===== config.mk =====
export PLATFORM = ihp-sg13g2
export DESIGN_NAME = lsu_ctrl
export DESIGN_NICKNAME = d
export VERILOG_FILES = /design/src/rtl/rv32i_types.sv /design/src/rtl/lsu_load_align.sv /design/src/rtl/lsu_ctrl.sv
export SDC_FILE = /design/constraint.sdc
export NUM_CORES = 1
export LEC_CHECK = 0
export BUFFER_PORTS_ARGS = -buffer_cell sg13g2_buf_1
export CAP_MARGIN = 0
export CORE_ASPECT_RATIO = 0.9
export CORE_MARGIN = 17
export CORE_UTILIZATION = 55
export CTS_CLUSTER_SIZE = 5
export DETAILED_ROUTE_END_ITERATION = 10
export MAX_ROUTING_LAYER = Metal4
export PLACE_DENSITY = 0.92
export SYNTH_ARGS = -nofsm -noshare
export SYNTH_HDL_FRONTEND = slang
export SYNTH_HIERARCHICAL = 1
export SYNTH_SLANG_ARGS = --single-unit

===== constraint.sdc =====
create_clock -name clk -period 2.4 [get_ports clk]
set_input_delay 0.48 -clock clk [delete_from_list [all_inputs] [get_ports clk]]
set_output_delay 0.48 -clock clk [all_outputs]
set_load 0.005 [all_outputs]

===== src/rtl/rv32i_types.sv =====
// Shared RV32I types for the load/store unit: data word, funct3 encodings
// and the LSU controller state.
package rv32i_types;

   typedef logic [31:0] rv32i_word;

   typedef enum logic [2:0] {
      LB  = 3'b000,
      LH  = 3'b001,
      LW  = 3'b010,
      LBU = 3'b100,
      LHU = 3'b101
   } load_funct3_t;

   typedef enum logic [2:0] {
      SB = 3'b000,
      SH = 3'b001,
      SW = 3'b010
   } store_funct3_t;

   typedef enum logic [1:0] {
      IDLE  = 2'd0,
      READ  = 2'd1,
      WRITE = 2'd2,
      DONE  = 2'd3
   } lsu_state_t;

endpackage


===== src/rtl/lsu_load_align.sv =====
// Combinational load formatter: picks the byte/half addressed by offset out
// of the captured memory word and sign- or zero-extends it.
module lsu_load_align
   import rv32i_types::*;
(
   input  rv32i_word   mdr,
   input  logic [1:0]  offset,
   input  logic [2:0]  funct3,
   output rv32i_word   rdata
);

   logic [7:0]  byte_sel;
   logic [15:0] half_sel;

   always_comb begin
      byte_sel = mdr[{offset, 3'b000} +: 8];
      half_sel = offset[1] ? mdr[31:16] : mdr[15:0];
      case (funct3)
         LB:      rdata = {{24{byte_sel[7]}}, byte_sel};
         LBU:     rdata = {24'h000000, byte_sel};
         LH:      rdata = {{16{half_sel[15]}}, half_sel};
         LHU:     rdata = {16'h0000, half_sel};
         // LW and, when not trapped, undefined encodings return the full word
         default: rdata = mdr;
      endcase
   end

endmodule


===== src/rtl/lsu_ctrl.sv =====
// RV32I load/store controller: one outstanding access, word-aligned memory port.
// Optional LSU_MISALIGN_TRAP_EN: misaligned/undefined accesses complete with resp_err.
module lsu_ctrl
   import rv32i_types::*;
(
   input  logic        clk,
   input  logic        rst_n,
   input  logic        req_valid,
   output logic        req_ready,
   input  logic        req_we,
   input  logic [2:0]  req_funct3,
   input  logic [31:0] req_addr,
   input  logic [31:0] req_wdata,
   output logic        resp_valid,
   output logic [31:0] resp_rdata,
   output logic        resp_err,
   output logic        mem_read,
   output logic        mem_write,
   output logic [31:0] mem_address,
   output logic [31:0] mem_wdata,
   output logic [3:0]  mem_byte_enable,
   input  logic [31:0] mem_rdata,
   input  logic        mem_resp
);

   lsu_state_t state, state_next;

   logic        we_p0;
   logic [2:0]  funct3_p0;
   logic [1:0]  offset_p0;
   logic        err_p0;
   rv32i_word   mdr_p0;
   rv32i_word   mem_address_p0;
   rv32i_word   mem_wdata_p0;
   logic [3:0]  mem_be_p0;

   logic        accept;
   logic        trap;
   rv32i_word   st_wdata;
   logic [3:0]  st_be;
   rv32i_word   load_data;

`ifdef LSU_MISALIGN_TRAP_EN
   function automatic logic misaligned(input logic we, input logic [2:0] f3,
                                       input logic [1:0] off);
      logic bad;
      bad = 1'b0;
      if (we) begin
         case (f3)
            SB:      bad = 1'b0;
            SH:      bad = off[0];
            SW:      bad = |off;
            default: bad = 1'b1;
         endcase
      end else begin
         case (f3)
            LB, LBU: bad = 1'b0;
            LH, LHU: bad = off[0];
            LW:      bad = |off;
            default: bad = 1'b1;
         endcase
      end
      return bad;
   endfunction

   assign trap = misaligned(req_we, req_funct3, req_addr[1:0]);
`else
   assign trap = 1'b0;
`endif

   assign accept = req_valid && (state == IDLE);

   // Store lane steering; anything that is not SB/SH goes out as a full word
   always_comb begin
      st_wdata = req_wdata;
      st_be    = 4'b1111;
      if (req_we) begin
         case (req_funct3)
            SB: begin
               st_be    = 4'b0001 << req_addr[1:0];
               st_wdata = req_wdata << {req_addr[1:0], 3'b000};
            end
            SH: begin
               st_be    = 4'b0011 << {req_addr[1], 1'b0};
               st_wdata = req_wdata << {req_addr[1], 4'b0000};
            end
            default: ;
         endcase
      end
   end

   // Stage 0: request latched at accept, memory word latched at mem_resp
   always_ff @(posedge clk or negedge rst_n) begin
      if (!rst_n) begin
         state          <= IDLE;
         we_p0          <= 1'b0;
         funct3_p0      <= 3'b000;
         offset_p0      <= 2'b00;
         err_p0         <= 1'b0;
         mdr_p0         <= '0;
         mem_address_p0 <= '0;
         mem_wdata_p0   <= '0;
         mem_be_p0      <= 4'b0000;
      end else begin
         state <= state_next;
         if (accept) begin
            we_p0          <= req_we;
            funct3_p0      <= req_funct3;
            offset_p0      <= req_addr[1:0];
            err_p0         <= trap;
            mem_address_p0 <= trap ? '0 : {req_addr[31:2], 2'b00};
            mem_wdata_p0   <= (req_we && !trap) ? st_wdata : '0;
            mem_be_p0      <= trap ? 4'b0000 : st_be;
         end
         if ((state == READ) && mem_resp) begin
            mdr_p0 <= mem_rdata;
         end
      end
   end

   always_comb begin
      state_next = state;
      case (state)
         IDLE: begin
            if (req_valid) begin
               if (trap)        state_next = DONE;
               else if (req_we) state_next = WRITE;
               else             state_next = READ;
            end
         end
         READ:    if (mem_resp) state_next = DONE;
         WRITE:   if (mem_resp) state_next = DONE;
         DONE:    state_next = IDLE;
         default: state_next = IDLE;
      endcase
   end

   lsu_load_align u_load_align (
      .mdr    (mdr_p0),
      .offset (offset_p0),
      .funct3 (funct3_p0),
      .rdata  (load_data)
   );

   assign req_ready       = (state == IDLE);
   assign mem_read        = (state == READ);
   assign mem_write       = (state == WRITE);
   assign mem_address     = mem_address_p0;
   assign mem_wdata       = mem_wdata_p0;
   assign mem_byte_enable = mem_be_p0;
   assign resp_valid      = (state == DONE);
   assign resp_rdata      = ((state == DONE) && !we_p0 && !err_p0) ? load_data : '0;

`ifdef LSU_MISALIGN_TRAP_EN
   assign resp_err = (state == DONE) && err_p0;
`else
   assign resp_err = 1'b0;
`endif

endmodule


==> results of run 1 <==
[cell usage in the layout, fill, tap and decap left out, types with 6 or more instances in the layout]
master	synthesis	layout
a21o_1	15	15
a21oi_1	9	9
a221oi_1	15	15
a22oi_1	12	12
and2_1	35	35
buf_1	7	272
buf_16	3	16
dfrbpq_1	106	106
inv_1	38	44
mux2_1	90	90
nand2_1	58	58
nand2b_1	9	9
nand3_1	8	8
nand3b_1	9	9
nand4_1	8	8
nor2_1	20	20
nor2b_1	6	6
o21ai_1	72	72
[power by group through the flow]
stage | sequential (W) | clock (W) | combinational (W)
CTS | 0.00391 | 0.00153 | 0.00239
finish | 0.00390 | 0.00151 | 0.00239
detailed placement | 0.00392 | 0 | 0.00237
global placement | 0.00390 | 0 | 0.00230
global route | 0.00399 | 0.00160 | 0.00263
floorplan | 0.00381 | 0 | 0.00178
[worst max path at each step]
stage	start	to	slack (ns)
global placement	funct3_p0[0]	resp_rdata[2]	0.68
floorplan	offset_p0[0]	resp_rdata[4]	1.02
detailed placement	funct3_p0[0]	resp_rdata[1]	0.65
global route	funct3_p0[0]	resp_rdata[1]	0.16
CTS	funct3_p0[0]	resp_rdata[1]	0.27
finish	funct3_p0[0]	resp_rdata[1]	0.26
[flip-flops by register name, indices dropped and copies added, names as in the netlist]
signal and flops:
funct3_p0 3, mdr_p0 32, mem_address 30, mem_byte_enable 4, mem_wdata 32, offset_p0 2
state 2, we_p0 1
[through the flow]
step	power [W]	setup slack [ns]
after CTS	0.00783	0.274
after detailed placement	0.00629	0.645
after global placement	0.00620	0.678
after floorplan	0.00560	1.02
after global routing	0.00821	0.156
final	0.00780	0.259
[cells in the mapped netlist, drive strengths merged]
master and n:
dfrbpq 106, nor2b 8, mux2 90, buf 46
and2 36, a221oi 15, mux4 2, tielo 1
or2 4, inv 39, a21o 15, nand4 8
a21oi 10, nor2 22, nand2 62, o21ai 72
nand3b 9, a22oi 12, nand3 8, nand2b 9
[kinds of logic (layout without fill, tap and decap cells)]
family | Yosys count | count (layout)
multiplexers | 92 | 92
AND/OR/NAND/NOR | 166 | 166
buffers and inverters | 85 | 339
other | 1 | 3
flip-flops | 106 | 106
AO/OA/AOI/OAI | 124 | 124
[worst max-delay path: cells and delay by family, from the launching register on]
| kind | cells | cell delay [ns] |
|---|---|---|
| AO/OA/AOI/OAI | 1 | 0.18 |
| AND/OR/NAND/NOR | 2 | 0.35 |
| buffers and inverters | 3 | 0.46 |
| multiplexers | 1 | 0.21 |
| flip-flops | 1 | 0.18 |
[final cells by class]
type | count | area [um^2]
fill | 879 | 6030
tie | 3 | 21.8
timing repair buffer | 277 | 2020
sequential | 106 | 5190
clock buffer | 17 | 749
clock inverter | 6 | 32.7
multi-input combinational | 382 | 4430
inverter | 39 | 218
[per-layer routing]
| metal | vias up | wire length (um) | GRT usage (%) |
|---|---|---|---|
| Metal1 | 2562 | - | - |
| Metal2 | 2152 | 12100 | 26.6 |
| Metal3 | 119 | 11000 | 17.5 |
| Metal4 | 0 | 598 | 0 |
| Metal5 | - | 0 | - |
==> results.cfg, run 1 <==
[status]
status = finished, violations left
violations = max-fanout violations

[clock_tree]
root_buffer = buf_8
cts.repair.resized = 0
path_clk_slew_ns = 0.03
cts_made_buffers = 17
clock-sinks = 106
holdBufCountCts = 0
htreeDepth = 4
post-cts-setup-buffers = 0
ctsLongestPathBuffers = 2
cts_tree = built
clk_latency_ns = 0.30

[logic_synthesis]
ys_types = 30
ys_warn_count = 4
synth_top_cell_area_share_pct = 49.1
synth_top_cell_by_area = dfrbpq_1
yosys.area_share.simple_pct = 13.5
synth_mux_area_share_pct = 16.2
synth.yosys.seq_area_share_pct = 49.1
syn_inst = 574
synthesis.area_um2 = 10600
syn-mean-instance-area_um2 = 18.4
synth_xor_area_share_pct = 0
synthTopCellsByArea = dfrbpq_1 (49%), mux2_1 (15%), o21ai_1 (6.2%)
yosys_register_bits = 106
synth_comb_area_leader = multiplexers
synth_compound_area_share_pct = 12.2

[global_route]
grt_max_degree = 17
grt_pass1_wl_um = 36400
grt_pass1_vias = 5284
grt_antenna_before_repair = 0
grt-ovfl-total = 0
grt.total_usage_pct = 15.0

[sta]
finalCritPeriodShare_pct = 89.2
fin_worst_skew_ns = 0.0132
slew_headroom_pct = 87.3
tightest_slew_ns = 0.320
fanout_violations = 1
hold_ws_ns = 0.280
max_freq_mhz = 467
rsz0062_at_grt = false
tns_ns = 0
hold_viol_final = 0
slew_violations = 0
setup_viol = 0
fin_crit_ns = 2.14

[critical_path]
worstPathRequired_ns = 1.92
reg2reg_slack_ns = 1.07
startpoint_type = register
end_kind = output port
cp_cell_sequence = buf_1 > nor2b_2 > buf_1 > mux2_1 > a221oi_1 > and2_1 > buf_1
worstPathArrival_ns = 1.66
cp_slowest_cell = buf_1
r2r-start = state[1]
worst_path_largest_cell_delay_ns = 0.24
crit_top_cell = buf_1
r2r_end = mem_address[15]
worstRegToRegCells = 5
crit_path_max_fanout = 8
path_class = register to output port

[routing]
wl_per_cell_um = 28.5
drcViolationCount = 0
dr.pass1.iters = 4
drt_iter0_markers = 265
viasPerCell = 5.82
final_antenna_net_count = 0
vias = 4833
wl_um = 23600

[floorplan]
die_w_um = 180
ios = 209
tap_cells = 0
die-area_um2 = 29800
start_util_pct = 56.5
fp-row-count = 34
die_h_um = 165
core-area_um2 = 18700

[placement]
port_buffers = 205
gp_congestion = 0.777
placed_cell_area_um2 = 11900
dp_cells = 807
post-dp-hpwl_um = 19500

[power]
clkPwrFrac_pct = 19.4
p_leak_nw = 466
ir_drop_v = 0.00560
combPwrFrac_pct = 30.6
p_sw_w = 0.00205
power_frac_seq_pct = 50.0
power.internal_w = 0.00575
swShare_pct = 26.3
power_density_nw_per_um2 = 616

[cells_and_area]
final_cells = 830
drive_above_1_share_pct = 3.98
post-route-util_pct = 67.7
antenna_cells = 0
area_delta_synth_final_pct = 19.8
nNetsFinal = 930
final_area_um2 = 12700

[hold_path]
hp-start = mem_wdata[0]
min_to = mem_wdata[0]
hp-class = register to register
whs_path_depth = 2

[job]
max_cap_violations = 0
(Power assumes the default switching activity.)
==> inputs of run 2 (changes only) <==
Settings changed: PLACE_DENSITY 0.92 to 0.93, SYNTH_HIERARCHICAL 1 to default.
==> run 2 against run 1 <==
Net effect:
- the flow still finishes with violations (max-fanout violations)
- largest power group unchanged
- critical path type unchanged
- setup slack worse by 0.020 ns
- critical endpoint is now resp_rdata[5]
- routed wire length increased by 1.2%
- register-to-register slack is essentially flat
==> results.cfg, run 2 <==
[status]
status = finished, violations left
violations = max-fanout violations

[floorplan]
fp-row-count = 33
die_h_um = 162
core-area_um2 = 17700
tap_cells = 0
ios = 209
start_util_pct = 56.6
die-area_um2 = 28600
die_w_um = 176

[clock_tree]
clk_latency_ns = 0.29
cts_made_buffers = 17
clock-sinks = 106
path_clk_slew_ns = 0.03
htreeDepth = 4
cts_tree = built
cts.repair.resized = 0
ctsLongestPathBuffers = 2
holdBufCountCts = 0
post-cts-setup-buffers = 0
root_buffer = buf_8

[logic_synthesis]
syn-mean-instance-area_um2 = 19.0
yosys_register_bits = 106
synth.yosys.seq_area_share_pct = 51.8
yosysMostFrequentCell = dfrbpq_1
yosys-top-cells-count = dfrbpq_1 (106), mux2_1 (83), o21ai_1 (60)
syn_inst = 527
synthesis.area_um2 = 10000
ys_warn_count = 1
ys_types = 31
synth_top_cell_area_share_pct = 51.8
synthTopCellsByArea = dfrbpq_1 (52%), mux2_1 (15%), o21ai_1 (5.4%)
synth_top_cell_by_area = dfrbpq_1
ys.flop_type = dfrbpq_1

[power]
p_sw_w = 0.00197
ir_drop_v = 0.00673
power_density_nw_per_um2 = 622
power.internal_w = 0.00564
power_frac_seq_pct = 52.1
clkPwrFrac_pct = 19.9
combPwrFrac_pct = 28.0
swShare_pct = 25.9
p_leak_nw = 432
total_power_w = 0.00761

[critical_path]
worstPathRequired_ns = 1.92
end_kind = output port
crit_path_max_fanout = 8
startpoint_type = register
path_class = register to output port
worstPathArrival_ns = 1.68

[global_route]
grt_pass1_vias = 5210
grt_antenna_before_repair = 0
grt_max_degree = 17
grt_pass1_wl_um = 36300
grt.total_usage_pct = 15.5
grt-ovfl-total = 0

[sta]
fanout_violations = 1
tns_ns = 0
hold_viol_final = 0
hold_ws_ns = 0.284
setup_viol = 0
tightest_slew_ns = 0.463
postLayoutSetupSlackWorst_ns = 0.239
slew_headroom_pct = 81.5
fin_worst_skew_ns = 0.00713
max_freq_mhz = 463
rsz0062_at_grt = false
fin_crit_ns = 2.16
slew_violations = 0
finalCritPeriodShare_pct = 90.1

[cells_and_area]
post-route-util_pct = 69.1
final_cell_mix = buf_1 (275), dfrbpq_1 (106), mux2_1 (83)
layout_commonest_cell = buf_1
drive_above_1_share_pct = 4.61
fill_cells = 791
area_delta_synth_final_pct = 22.1
antenna_cells = 0
nNetsFinal = 881

[routing]
drt_iter0_markers = 432
wl_per_cell_um = 30.6
viasPerCell = 6.41
drcViolationCount = 0
wl_um = 23900
vias = 5005
final_antenna_net_count = 0
dr.pass1.iters = 5

[placement]
port_buffers = 205
post-dp-hpwl_um = 19700
pre_cts_ws_ns = 0.583
gp_congestion = 0.729

[hold_path]
hp-class = register to register

[job]
max_cap_violations = 0
-- run 2: cell count changes after synthesis, moves of 7 or more --
cell / before / now
and2_1: 35 / 3
inv_1: 38 / 13
a21oi_1: 9 / 33
o21ai_1: 72 / 60
a21oi_2: 1 / 11
nor2_1: 20 / 10
a22oi_1: 12 / 21
nand4_1: 8 / 0
buf_1: 7 / 14
mux2_1: 90 / 83
nor2b_1: 6 / 13
-- run 2: metal layers --
layer	vias up	global-route usage, %	routed length, um
Metal2	2317	28.7	12100
Metal1	2451	-	-
Metal5	-	-	0
Metal4	0	0.459	1320
Metal3	237	17.0	10500
-- run 2: path summary, 6_finish.rpt --
kind	startpoint	to	slack (ns)	cells after the start
setup / recovery	offset_p0[1]	resp_rdata[5]	0.24	9
hold / removal	mem_wdata[5]	mem_wdata[5]	0.28	2
min in group asynchronous	rst_n	mem_address[4]	0.49	1
hold reg to reg	mem_wdata[5]	mem_wdata[5]	0.28	2
max in group asynchronous	rst_n	mem_address[30]	1.22	4
setup reg to reg	state[1]	mem_address[16]	1.08	5
-- run 2: cells by family after synthesis --
family	synth area share [%]
AND/OR/NAND/NOR	10.4
flip-flops	51.8
multiplexers	15.0
buffers and inverters	6.60
AO/OA/AOI/OAI	16.2
other	0.0723
-- run 2: metrics by stage --
step / instance area, um^2 / instances
floorplan: 10000 / 529
global placement: 11500 / 758
detailed placement: 11500 / 758
CTS: 12300 / 781
global route: 12300 / 781
finish: 12300 / 781
-- run 2: critical path: stages (launching register included) --
cell and delay [ns]:
dfrbpq_1 0.24, buf_1 0.19, buf_1 0.18, buf_1 0.15
buf_1 0.15, nor2b_1 0.07, a21o_1 0.11, a221oi_1 0.15
nor2_1 0.06, buf_1 0.09
-- run 2: final cells by class --
cell class	count	area [um^2]	area share, %
clock inverters	6	32.7	0.267
tie cells	3	21.8	0.178
flip-flops and latches	106	5190	42.4
inverters	14	78.0	0.637
repair buffers	276	2000	16.4
multi-input cells	359	4170	34.0
clock buffers	17	749	6.12
-- run 2: power groups by stage --
stage	sequential, W	combinational [W]	clock [W]
finish	0.00397	0.00213	0.00151
floorplan	0.00386	0.00147	0
CTS	0.00397	0.00214	0.00153
global placement	0.00395	0.00203	0
detailed placement	0.00399	0.00212	0
global route	0.00404	0.00234	0.00160
==> inputs of run 3 (changes only) <==
Settings changed: GPL_TIMING_DRIVEN from default to 0.
Clock period 2.4 ns to 2.5 ns, I/O delays scaled along.
==> run 3 against run 2 <==
Net effect:
- the run still ends with max-fanout violations unresolved
- final area up 3.6%
- global-route usage up 1.5 points
- routed wire length up 7.9%
- count of clock-buffer cells in the layout unchanged
- power down 0.84%
- sequential cell count unchanged
- via count up 3.7%
==> results.cfg, run 3 (synthesized netlist as in run 2, its figures left out) <==
[sta]
slew_headroom_pct = 89.2
finalCritPeriodShare_pct = 84.1
fin_worst_skew_ns = 0.00539
rsz0062_at_grt = false
hold_viol_final = 0
fin_crit_ns = 2.10
tightest_slew_ns = 0.271
setup_viol = 0
max_freq_mhz = 476
slew_violations = 0
fanout_violations = 1
hold_ws_ns = 0.285

[routing]
viasPerCell = 6.42
wl_um = 25800
drt_iter0_markers = 432
final_antenna_net_count = 0
dr.pass1.iters = 5
vias = 5188
drcViolationCount = 0
wl_per_cell_um = 31.9

[floorplan]
die-area_um2 = 28600
tap_cells = 0
core-area_um2 = 17700
fp-row-count = 33
die_w_um = 176
start_util_pct = 56.6
ios = 209
die_h_um = 162

[critical_path]
cp_slowest_cell = buf_1
cp_cell_sequence = buf_8 > mux2_1 > and3_1 > o21ai_1 > buf_4 > buf_16 > buf_1 > a21oi_2 > buf_1
worstPathRequired_ns = 2.00
startpoint_type = register
end_kind = output port
cp_top_family = buffers and inverters
worstPathArrival_ns = 1.60
path_class = register to output port
path_buf_inv = 5
crit_top_cell = buf_1
crit_path_max_fanout = 8
worst_path_largest_cell_delay_ns = 0.22

[hold_path]
hp-class = register to register

[cells_and_area]
fill_cells = 758
antenna_cells = 0
final_cell_mix = buf_1 (270), dfrbpq_1 (106), mux2_1 (83)
nNetsFinal = 908
final_cells = 808
final_area_um2 = 12700
drive_above_1_share_pct = 8.42
area_delta_synth_final_pct = 26.5
layout_commonest_cell = buf_1

[clock_tree]
holdBufCountCts = 0
root_buffer = buf_8
htreeDepth = 4
clk_latency_ns = 0.30
cts_made_buffers = 17
post-cts-setup-buffers = 0
ctsLongestPathBuffers = 2
cts.repair.resized = 0
cts_tree = built
clock-sinks = 106
path_clk_slew_ns = 0.03

[power]
combPwrFrac_pct = 30.5
power.internal_w = 0.00556
p_sw_w = 0.00199
power_density_nw_per_um2 = 595
swShare_pct = 26.4
ir_drop_v = 0.00590
p_leak_nw = 416
clkPwrFrac_pct = 19.3
power_frac_seq_pct = 50.2

[global_route]
grt_pass1_wl_um = 39400
grt_max_degree = 17
grt_pass1_vias = 5389
grt_antenna_before_repair = 0
grt-ovfl-total = 0
grt.total_usage_pct = 17.0

[status]
violations = max-fanout violations
status = finished, violations left

[placement]
gp_congestion = 0.727
placed_cell_area_um2 = 11900
port_buffers = 203
dp_cells = 785
post-dp-hpwl_um = 21200

[job]
max_cap_violations = 0
==> run 3: cell count changes in the layout (fill, tap and decap cells not counted) <==
cell	change
buf_1	-5
buf_4	+11
buf_16	+1
buf_8	+6
buf_2	+14
==> run 3: worst paths after layout <==
check,startpoint,endpoint,slack (ns),cells past startpoint
max,offset_p0[1],resp_rdata[23],0.40,9
min,mem_wdata[29],mem_wdata[29],0.28,2
max in group asynchronous,rst_n,mem_address[21],1.03,6
min reg2reg,mem_wdata[29],mem_wdata[29],0.28,2
max reg2reg,state[1],mem_address[23],1.06,7
min in group asynchronous,rst_n,mdr_p0[19],0.59,2
==> run 3: worst min-delay path, cell delays in order, from the launching register on <==
cell and delay [ns]:
dfrbpq_1 0.18, nand2_1 0.04, o21ai_1 0.04
==> run 3: metrics by stage <==
stage               setup TNS (ns)  total power [W]  utilization [%]  worst slack [ns]
finish                           0          0.00755             71.6             0.398
detailed placement               0          0.00607             67.2             0.715
global placement            -63.06          0.00587             65.0            -0.620
CTS                              0          0.00755             71.6             0.401
floorplan                        0          0.00512                -              1.16
global route                     0          0.00790             71.6             0.299
==> run 3: layout make-up <==
type	instances	area [um^2]	area share [%]
Multi-Input combinational cell	359	4170	32.9
Inverter	14	78.0	0.615
Tie cell	3	21.8	0.172
Clock inverter	6	32.7	0.257
Clock buffer	17	749	5.91
Sequential cell	106	5190	40.9
Timing Repair Buffer	256	1860	14.6
Buffer	47	584	4.60
==> run 3: power groups by stage <==
stage / sequential (W) / clock, W / combinational [W]
floorplan: 0.00371 / 0 / 0.00141
CTS: 0.00379 / 0.00147 / 0.00229
finish: 0.00379 / 0.00146 / 0.00230
global placement: 0.00378 / 0 / 0.00209
global route: 0.00385 / 0.00153 / 0.00252
detailed placement: 0.00379 / 0 / 0.00228
==> run 3: routing by layer <==
layer   share of wire (%)  GRT usage [%]  vias up  wire (um)
Metal4                7.1           1.22        0       1840
Metal3                 43           18.4      292      11100
Metal2                 50           30.9     2389      12800
Metal5                  0              -        -          0
Metal1                  -              -     2507          -
